File: config.mk
export PLATFORM = ihp-sg13g2
export DESIGN_NAME = fractal_sync_rsp
export DESIGN_NICKNAME = d
export VERILOG_FILES = /design/src/rtl/fractal_sync_pkg.sv /design/src/rtl/fractal_sync_rsp_port.sv /design/src/rtl/fractal_sync_rsp.sv
export SDC_FILE = /design/constraint.sdc
export NUM_CORES = 1
export LEC_CHECK = 0
export BUFFER_PORTS_ARGS = -buffer_cell sg13g2_buf_4
export CAP_MARGIN = 20
export CORE_AREA = 25 25 88 91
export CTS_CLUSTER_DIAMETER = 50
export DETAILED_ROUTE_END_ITERATION = 12
export DIE_AREA = 0 0 113 116
export HOLD_SLACK_MARGIN = 0.02
export PLACE_DENSITY = 0.5
export SLEW_MARGIN = 30
export SYNTH_ARGS = -nofsm -noshare
export SYNTH_HDL_FRONTEND = slang
export SYNTH_SLANG_ARGS = --single-unit
File: constraint.sdc
create_clock -name clk_i -period 0.8 [get_ports clk_i]
set_input_delay 0.04 -clock clk_i [delete_from_list [all_inputs] [get_ports clk_i]]
set_output_delay 0.04 -clock clk_i [all_outputs]
set_load 0.01 [all_outputs]
File: src/rtl/fractal_sync_pkg.sv
// -----------------------------------------------------------------------------
// fractal_sync_pkg
// Shared types for the fractal synchronization responder.
//   port_state_e : per-child FSM state (IDLE / PEND / RESP)
//   rsp_type_e   : kind of response held towards a child (WAKE / ERROR)
//   rsp_bits()   : maps a response kind onto the {wake, error} output pair
// -----------------------------------------------------------------------------
package fractal_sync_pkg;

   typedef enum logic [1:0] {
      ST_IDLE = 2'd0,
      ST_PEND = 2'd1,
      ST_RESP = 2'd2
   } port_state_e;

   typedef enum logic {
      RSP_WAKE  = 1'b0,
      RSP_ERROR = 1'b1
   } rsp_type_e;

   // Returns {wake, error}; exactly one bit is set for any legal response.
   function automatic logic [1:0] rsp_bits(input rsp_type_e rsp);
      logic [1:0] bits;
      case (rsp)
         RSP_WAKE:  bits = 2'b10;
         RSP_ERROR: bits = 2'b01;
         default:   bits = 2'b00;
      endcase
      return bits;
   endfunction

endpackage

File: src/rtl/fractal_sync_rsp_port.sv
// -----------------------------------------------------------------------------
// fractal_sync_rsp_port
// One child link of the responder: FSM, level latch and optional timeout.
// Optional feature macro: FRACTAL_SYNC_RSP_TIMEOUT_EN (pending-cycle timeout).
// Ports:
//   clk_i, rst_ni  : clock, synchronous active-low reset
//   sync_i         : sync request pulse from the child
//   level_i        : requested level, valid with sync_i
//   ack_i          : child acknowledges the held response
//   match_i        : both links pending on the same level (from the top)
//   pend_o         : this link is waiting for its partner
//   level_o        : level latched when the request was accepted
//   wake_o/error_o : registered responses, held until ack_i
// -----------------------------------------------------------------------------
module fractal_sync_rsp_port
   import fractal_sync_pkg::*;
#(
   parameter int LVL_WIDTH = 2,
   parameter int NODE_LVL  = 0,
   parameter int TIMEOUT   = 1024
) (
   input  logic                 clk_i,
   input  logic                 rst_ni,
   input  logic                 sync_i,
   input  logic [LVL_WIDTH-1:0] level_i,
   input  logic                 ack_i,
   input  logic                 match_i,
   output logic                 pend_o,
   output logic [LVL_WIDTH-1:0] level_o,
   output logic                 wake_o,
   output logic                 error_o
);

   localparam logic [LVL_WIDTH-1:0] NODE_LVL_C = LVL_WIDTH'(NODE_LVL);

   // Reject configurations that cannot work at elaboration time.
   if (TIMEOUT < 1) begin : g_bad_timeout
      $error("fractal_sync_rsp_port: TIMEOUT must be at least 1");
   end
   if (NODE_LVL >= (1 << LVL_WIDTH)) begin : g_bad_node_lvl
      $error("fractal_sync_rsp_port: NODE_LVL does not fit in LVL_WIDTH");
   end

   port_state_e          state_r;
   logic [LVL_WIDTH-1:0] lvl_r;
   logic                 wake_r;
   logic                 error_r;
   logic                 expired_s;

`ifdef FRACTAL_SYNC_RSP_TIMEOUT_EN
   localparam int             CNT_W   = $clog2(TIMEOUT + 1);
   localparam logic [CNT_W-1:0] CNT_MAX = CNT_W'(TIMEOUT);

   logic [CNT_W-1:0] cnt_r;

   assign expired_s = (cnt_r == CNT_MAX);

   // Pending-cycle counter: held at zero outside PEND so it starts from zero
   // on every entry, saturates at the limit (the FSM leaves PEND then).
   always_ff @(posedge clk_i) begin
      if (!rst_ni) begin
         cnt_r <= {CNT_W{1'b0}};
      end else if (state_r != ST_PEND) begin
         cnt_r <= {CNT_W{1'b0}};
      end else if (!expired_s) begin
         cnt_r <= cnt_r + {{(CNT_W-1){1'b0}}, 1'b1};
      end else begin
         cnt_r <= cnt_r;
      end
   end
`else
   // Without the timeout a pending link waits for its partner indefinitely.
   assign expired_s = 1'b0;
`endif

   // Link FSM with registered wake/error outputs.
   always_ff @(posedge clk_i) begin
      if (!rst_ni) begin
         state_r           <= ST_IDLE;
         lvl_r             <= {LVL_WIDTH{1'b0}};
         {wake_r, error_r} <= 2'b00;
      end else begin
         case (state_r)
            ST_IDLE: begin
               if (sync_i) begin
                  if (level_i == NODE_LVL_C) begin
                     state_r <= ST_PEND;
                     lvl_r   <= level_i;
                  end else begin
                     state_r           <= ST_RESP;
                     {wake_r, error_r} <= rsp_bits(RSP_ERROR);
                  end
               end
            end
            ST_PEND: begin
               // A match in the expiry cycle takes priority over the timeout.
               if (match_i) begin
                  state_r           <= ST_RESP;
                  {wake_r, error_r} <= rsp_bits(RSP_WAKE);
               end else if (expired_s) begin
                  state_r           <= ST_RESP;
                  {wake_r, error_r} <= rsp_bits(RSP_ERROR);
               end
            end
            ST_RESP: begin
               if (ack_i) begin
                  state_r           <= ST_IDLE;
                  {wake_r, error_r} <= 2'b00;
               end
            end
            default: begin
               state_r           <= ST_IDLE;
               {wake_r, error_r} <= 2'b00;
            end
         endcase
      end
   end

   assign pend_o  = (state_r == ST_PEND);
   assign level_o = lvl_r;
   assign wake_o  = wake_r;
   assign error_o = error_r;

endmodule

File: src/rtl/fractal_sync_rsp.sv
// -----------------------------------------------------------------------------
// fractal_sync_rsp
// Responder of the fractal synchronization protocol for one tree node. Two
// child links request sync on a level; when both wait on this node's level,
// both receive wake, otherwise the offending child receives error. Responses
// are held until the child acknowledges.
// Optional feature macro: FRACTAL_SYNC_RSP_TIMEOUT_EN (a link waiting more
// than TIMEOUT cycles for its partner is answered with error).
// Ports (bit i / slice i belongs to child i):
//   clk_i, rst_ni : clock, synchronous active-low reset
//   sync_i[1:0]   : sync request pulses
//   level_i       : {level child 1, level child 0}, LVL_WIDTH bits each
//   wake_o[1:0]   : wake grants, held until ack
//   error_o[1:0]  : error responses, held until ack
//   ack_i[1:0]    : acknowledges of the held responses
// -----------------------------------------------------------------------------
module fractal_sync_rsp
   import fractal_sync_pkg::*;
#(
   parameter int LVL_WIDTH = 2,
   parameter int NODE_LVL  = 0,
   parameter int TIMEOUT   = 1024
) (
   input  logic                   clk_i,
   input  logic                   rst_ni,
   input  logic [1:0]             sync_i,
   input  logic [2*LVL_WIDTH-1:0] level_i,
   output logic [1:0]             wake_o,
   output logic [1:0]             error_o,
   input  logic [1:0]             ack_i
);

   logic [1:0]           pend_s;
   logic [LVL_WIDTH-1:0] lvl0_s;
   logic [LVL_WIDTH-1:0] lvl1_s;
   logic                 match_s;

   // Both links waiting on the same latched level release each other.
   assign match_s = pend_s[0] & pend_s[1] & (lvl0_s == lvl1_s);

   fractal_sync_rsp_port #(
      .LVL_WIDTH (LVL_WIDTH),
      .NODE_LVL  (NODE_LVL),
      .TIMEOUT   (TIMEOUT)
   ) u_port0 (
      .clk_i   (clk_i),
      .rst_ni  (rst_ni),
      .sync_i  (sync_i[0]),
      .level_i (level_i[LVL_WIDTH-1:0]),
      .ack_i   (ack_i[0]),
      .match_i (match_s),
      .pend_o  (pend_s[0]),
      .level_o (lvl0_s),
      .wake_o  (wake_o[0]),
      .error_o (error_o[0])
   );

   fractal_sync_rsp_port #(
      .LVL_WIDTH (LVL_WIDTH),
      .NODE_LVL  (NODE_LVL),
      .TIMEOUT   (TIMEOUT)
   ) u_port1 (
      .clk_i   (clk_i),
      .rst_ni  (rst_ni),
      .sync_i  (sync_i[1]),
      .level_i (level_i[2*LVL_WIDTH-1:LVL_WIDTH]),
      .ack_i   (ack_i[1]),
      .match_i (match_s),
      .pend_o  (pend_s[1]),
      .level_o (lvl1_s),
      .wake_o  (wake_o[1]),
      .error_o (error_o[1])
   );

endmodule

# ---- Word-level counts from Yosys, hierarchy flattened
# Index checks and enable logic that the tools add are counted.
dict set report word_totals {
  latchBits 0
  rom_bits 0
  n_memories 0
  mem_bits_rw 0
  word_cells 58
  output_inout_bits 4
  regBits 12
  in_bits 10
}
dict set report op_classes {
  bitwise_logic 2
  mux 25
  n_addsub 0
  div 0
  n_reduce_logical 10
  eq_ne 13
  n_lt_le_gt_ge 0
  n_shift 0
  mul 0
}
# cell n
set ops {}
lappend ops {{2-bit != test (second input constant)} 8}
lappend ops {{2-bit 2-to-1 mux} 7}
lappend ops {{1-bit 2-to-1 mux} 12}
lappend ops {{1-bit case mux with 3 select lines} 4}
lappend ops {{2-bit case mux with 3 select lines} 2}
lappend ops {{3-bit AND reduction} 4}
lappend ops {{2-bit logical NOT} 4}
lappend ops {{4-bit AND reduction} 2}
lappend ops {{2-bit by 1-bit == test with 1-bit output (second input constant)} 2}
lappend ops {{2-bit == test (second input constant)} 2}
lappend ops {{1-bit AND} 2}
lappend ops {{2-bit == test} 1}

# ---- Logic depth before layout (Yosys ltp)
dict set report depth {
  word_depth 5
  mapped_depth 4
  mapped_depth_nobuf 4
}

# ---- By module
# A second synthesis with hierarchy kept.
dict set report hier_totals {
  cells_unflattened 69
  hier_area_um2 1121.2
}
# module n_inst area_each_um2 seq_area_each_um2 cells_each
set by_module_without_submodules {}
lappend by_module_without_submodules {{fractal_sync_rsp_port (u_port0)} 1 555.1 293.9 36}
lappend by_module_without_submodules {{fractal_sync_rsp_port (u_port1)} 1 522.5 293.9 30}
lappend by_module_without_submodules {fractal_sync_rsp 1 43.5 0.0 3}

# ---- Worst setup path after synthesis
# Ideal clock, no wire load.
dict set report synth_timing {
  kind {register to register}
  startpoint {register u_port0.state_r[0]}
  endpoint {register u_port1.error_r, in the netlist u_port1.error_o}
  arrival_time_ps 681
  synth_period_minus_slack_ps 802
  setup_time_ps 121
  path_stages_with_launch 5
  setup_slack_ps -2
  required_ps 679
  path_buffers 0
  cell_sequence {dfrbpq_1 nor2b_1 nand4_1 a21oi_1 o21ai_1}
}
dict set report synth_between {
  elab_chain_len 5
}
# element line_no
set synth_lines {}
lappend synth_lines {{start: declaration} fractal_sync_rsp_port.sv:44} ;# port_state_e state_r;
lappend synth_lines {{start signal: assignment} fractal_sync_rsp_port.sv:79} ;# state_r <= ST_IDLE;
lappend synth_lines {{start signal: assignment} fractal_sync_rsp_port.sv:87} ;# state_r <= ST_PEND;
lappend synth_lines {{start signal: assignment} fractal_sync_rsp_port.sv:90} ;# state_r <= ST_RESP;
lappend synth_lines {{2-bit by 1-bit == test with 1-bit output} fractal_sync_rsp_port.sv:119} ;# assign pend_o = (state_r == ST_PEND);
lappend synth_lines {{1-bit AND (2 in series)} fractal_sync_rsp.sv:39} ;# assign match_s = pend_s[0] & pend_s[1] & (lvl0_s == lvl1_s);
lappend synth_lines {{2-bit != test (no source line)} n/a}
lappend synth_lines {{4-bit AND reduction (no source line)} n/a}
lappend synth_lines {{end signal: assignment} fractal_sync_rsp_port.sv:91} ;# {wake_r, error_r} <= rsp_bits(RSP_ERROR);
lappend synth_lines {{end signal: assignment} fractal_sync_rsp_port.sv:99} ;# {wake_r, error_r} <= rsp_bits(RSP_WAKE);
lappend synth_lines {{end signal: assignment} fractal_sync_rsp_port.sv:102} ;# {wake_r, error_r} <= rsp_bits(RSP_ERROR);
lappend synth_lines {{end: declaration} fractal_sync_rsp_port.sv:47} ;# logic error_r;
# No other way between the ends.
# A chain may end at the register's enable or synchronous reset.

# ---- Worst setup path after layout
dict set report layout_timing {
  startpoint {register u_port1.state_r[1]}
  endpoint {register u_port1.wake_r, in the netlist u_port1.wake_o}
}
dict set report layout_between {
  elab_chain_len 5
  word_cells_on_any_way 11
  classes_between {eq/ne (6); mux (1); bitwise (2); reduce/logical (2)}
}
# element line_no
set layout_lines {}
lappend layout_lines {{start: declaration} fractal_sync_rsp_port.sv:44}
lappend layout_lines {{start signal: assignment} fractal_sync_rsp_port.sv:79}
lappend layout_lines {{start signal: assignment} fractal_sync_rsp_port.sv:87}
lappend layout_lines {{start signal: assignment} fractal_sync_rsp_port.sv:90}
lappend layout_lines {{2-bit by 1-bit == test with 1-bit output} {fractal_sync_rsp_port.sv:83, fractal_sync_rsp_port.sv:119}}
lappend layout_lines {{1-bit AND (2 in series)} fractal_sync_rsp.sv:39}
lappend layout_lines {{2-bit != test (no source line)} n/a}
lappend layout_lines {{4-bit AND reduction (no source line)} n/a}
lappend layout_lines {{end signal: assignment} fractal_sync_rsp_port.sv:91}
lappend layout_lines {{end signal: assignment} fractal_sync_rsp_port.sv:99}
lappend layout_lines {{end signal: assignment} fractal_sync_rsp_port.sv:102}
lappend layout_lines {{end: declaration} fractal_sync_rsp_port.sv:46} ;# logic wake_r;
# Several ways; a longest one is shown, not always the timed one.

==> summary.txt <==
Clock network
  – CTS Sinks: 12
  – Clock Pin Slew Worst Setup and Hold Paths: ~0.070 ns
  – # H-tree levels: 1
  – CTS tree: built
  – Clock buffer count from CTS: 3
  – Root Buffer: buf_2
  – Clock Path Buffers: 2
  – Clk Latency, worst-skew pair: 0.17 ns

Die
  – Full die area: between 10000 and 15000 µm²
  – Cell row count: 17
  – # IOs: 14
  – Die height: 116 µm
  – N_taps: 0
  – Chip width: 113 µm
  – Core footprint: ~4000 µm²
  – Starting Density: roughly 27%

GRT
  – Via count of the first global-routing pass: 536
  – GRT overflow: 0
  – Tot GR Track Use: between 2 and 2.5%
  – Global-route wire length before repair: 3300 µm
  – Antenna violations before repair: 0
  – Largest net degree at the start of global routing: 8

Power
  – Sequential share of power: 70.4%
  – P_sw: between 0.2 and 0.25 mW
  – Pwr Density: 772 nW/µm²
  – Gate power share: a little under an eighth
  – Clock power frac: 18.3%
  – Net Sw Frac: 17.2%
  – Worst vdd ir: 5680 µV
  – Leak: 161 nW
  – Pint: 0.993 mW

Place
  – GPL Wtd Cong: 0.509
  – Dpl hpwl: 1780 µm
  – PortBufs: 13

STA
  – Highest Clock Rate: 1140 MHz
  – Final hold violation count: 0
  – RSZ-0062 raised after global routing: true
  – Final hold slack: approximately 0.044 ns
  – Pins over their fanout limit: 0
  – Post-route clock period utilization: 110%
  – Slew Limit Fails: 0
  – Minimum clock period: roughly 0.9 ns
  – Max_slew headroom: between 80 and 90%
  – Slew of the pin with the lowest slew margin: between 0.2 and 0.3 ns
  – Final Setup Violations: 7
  – Setup ws final: -0.0771 ns
  – Final TNS setup: -0.288 ns
  – Worst clock skew: 0.00361 ns

Yosys
  – Simple-Gate Fraction of Synth Area: approximately a quarter
  – Avg Inst Size Synth: about 16 µm²
  – Seq cells post-synth: 12
  – Main combinational cell family by area after synthesis: simple AND/OR/NAND/NOR gates
  – Mux cell area share after synthesis: 0%
  – Seq/Total Area, Yosys: 54.1%
  – Syn Std Cell Area: 1090 µm²
  – Xor/xnor cell area share of the yosys netlist: 2.67%
  – Post-Syn Instances: 67
  – Yosys cell types: 21
  – Synth Warn #: 1
  – Compound-Gate Fraction of Synth Area: 13.3%

Worst setup path
  – CP startpoint kind: flip-flop
  – Max stage delay cell, worst path: a221oi_1
  – WP buf/inv: 0
  – Worst-path cell chain: nor2b_1 -> a221oi_1 -> o21ai_1 -> a21oi_2
  – Worst Setup End Kind: flip-flop
  – Worst Path Max Fanout: 5
  – Max incr delay on CP: 0.26 ns
  – CP arrival: 0.93 ns
  – Top delay family on crit path: compound AO/OA/AOI/OAI gates
  – Worst Path Required: 0.85 ns
  – Crit Path Category: reg2reg

Detailed routing
  – Remaining DRCs: 0
  – WL final: 2270 µm
  – Final antenna-violating net count: 0
  – TritonRoute pass-1 iters: 4
  – Vias per Instance: 5.15
  – Routed len/inst: 20.8 µm
  – Vias: approximately 560
  – Iteration-0 DRC count of the detailed router: 42

Flow run
  – MaxCap Viol Count: 0

Run status
  – Failing checks: negative setup slack
  – Run status: finished with violations

Finish
  – Fraction of layout cells with a size suffix above 1: 29.4%
  – Syn-to-layout area delta: 43.1%
  – # diodes: 0
  – Nets: 120

Min path
  – HP Class: in2reg
==> logic make-up after synthesis <==
family          Yosys count
buf+inv                   8
flops                    12
compound gates           15
simple gates             29
xor+xnor                  2
other cells               1
==> sequential cells by signal (all words and copies together) (netlist names) <==
register,flops
u_port1.level_o,2
u_port1.wake_o,1
u_port0.error_o,1
u_port0.wake_o,1
u_port0.state_r,2
u_port1.state_r,2
u_port1.error_o,1
u_port0.level_o,2
==> worst min-delay path, stage by stage <==
cell and delay, ns:
buf_4 0.06, nand4_1 0.04, o21ai_1 0.04
==> layer usage <==
layer | share of wire, % | track usage, % | wire (µm) | vias to the layer above
Metal5 | 0 | 0 | 0 | -
Metal2 | 60 | 6.15 | 1360 | 242
Metal1 | - | - | - | 309
Metal3 | 39 | 3.47 | 887 | 10
Metal4 | 1.1 | 0 | 24 | 0
==> layout make-up <==
class | instances | area, µm²
flip-flops and latches | 12 | 597
clock buffers | 4 | 34.5
tie cells | 12 | 87.1
inverters | 4 | 21.8
fillers | 258 | 2450
multi-input cells | 46 | 479
repair buffers | 31 | 336
==> timing repair <==
item	in CTS	in global routing
setup endpoints to repair	10	12
setup buffers	1	3
resized for setup	0	11
hold endpoints to repair	2	0
hold buffers	1	0
pin swaps	6	2
==> cells in the mapped netlist <==
| cell | number | area (µm²) |
|---|---|---|
| dfrbpq_1 | 12 | 588 |
| a21oi_1 | 6 | 54.4 |
| o21ai_1 | 6 | 54.4 |
| and2_1 | 5 | 45.4 |
| nor2_1 | 5 | 36.3 |
| buf_1 | 4 | 29.0 |
| inv_1 | 4 | 21.8 |
| nand4_1 | 4 | 43.5 |
| nand2b_1 | 3 | 27.2 |
| nor2b_1 | 3 | 27.2 |
| a22oi_1 | 2 | 21.7 |
| nand2_1 | 2 | 14.5 |
| nor3_1 | 2 | 18.1 |
| xnor2_1 | 2 | 29.0 |
| a221oi_1 | 1 | 14.5 |
| nand3_1 | 1 | 9.07 |
| nand3b_1 | 1 | 12.7 |
| nor2b_2 | 1 | 12.7 |
| nor4_1 | 1 | 10.9 |
| or2_1 | 1 | 9.07 |
| tiehi | 1 | 7.26 |
==> power by group through the flow <==
stage                     Clock (mW)  Combinational, mW  Sequential (mW)
after floorplan                    0             0.0635            0.858
after global placement             0              0.122            0.859
after detailed placement           0              0.123            0.859
after CTS                      0.226              0.127            0.841
after global routing           0.253              0.152            0.844
final                          0.219              0.136            0.845
==> metrics by stage <==
stage | power (mW) | utilization (%) | cell area [µm²] | std cells | setup WS [ns]
2_1_floorplan | 0.921 | - | 1170 | 78 | 0.0111
3_3_place_gp | 0.981 | 35.5 | 1420 | 100 | -0.0839
3_5_place_dp | 0.981 | 35.5 | 1420 | 100 | -0.0814
4_1_cts | 1.19 | 37.0 | 1480 | 106 | -0.0644
5_1_grt | 1.25 | 38.8 | 1550 | 109 | -0.131
6_report | 1.20 | 38.8 | 1550 | 109 | -0.0771
==> worst paths after layout <==
path                                                      start                         endpoint  slack [ns]  depth (start not counted)
worst max-delay path            u_port1.state_r[1]$_SDFFE_PN0P_      u_port1.wake_o$_SDFFE_PN0P_       -0.08                          4
worst min-delay path                                     rst_ni     u_port1.error_o$_SDFFE_PN0P_        0.04                          3
worst min register to register  u_port1.level_o[0]$_SDFFE_PN0P_  u_port1.level_o[0]$_SDFFE_PN0P_        0.29                          1
worst max register to register  u_port1.state_r[1]$_SDFFE_PN0P_      u_port1.wake_o$_SDFFE_PN0P_       -0.08                          4
==> cells in the final DEF, fill, tap and decap left out, drive strengths merged <==
cell / instances
a22oi: 2
nor2b: 4
nand2b: 3
nand2: 2
nor3: 2
nand3: 1
inv: 4
a221oi: 1
xnor2: 2
nor4: 1
or2: 1
and2: 5
buf: 34
a21oi: 6
tiehi: 12
nor2: 5
nand3b: 1
dlygate4sd3: 1
nand4: 4
o21ai: 6
dfrbpq: 12
Power figures use the tool's default switching activity.
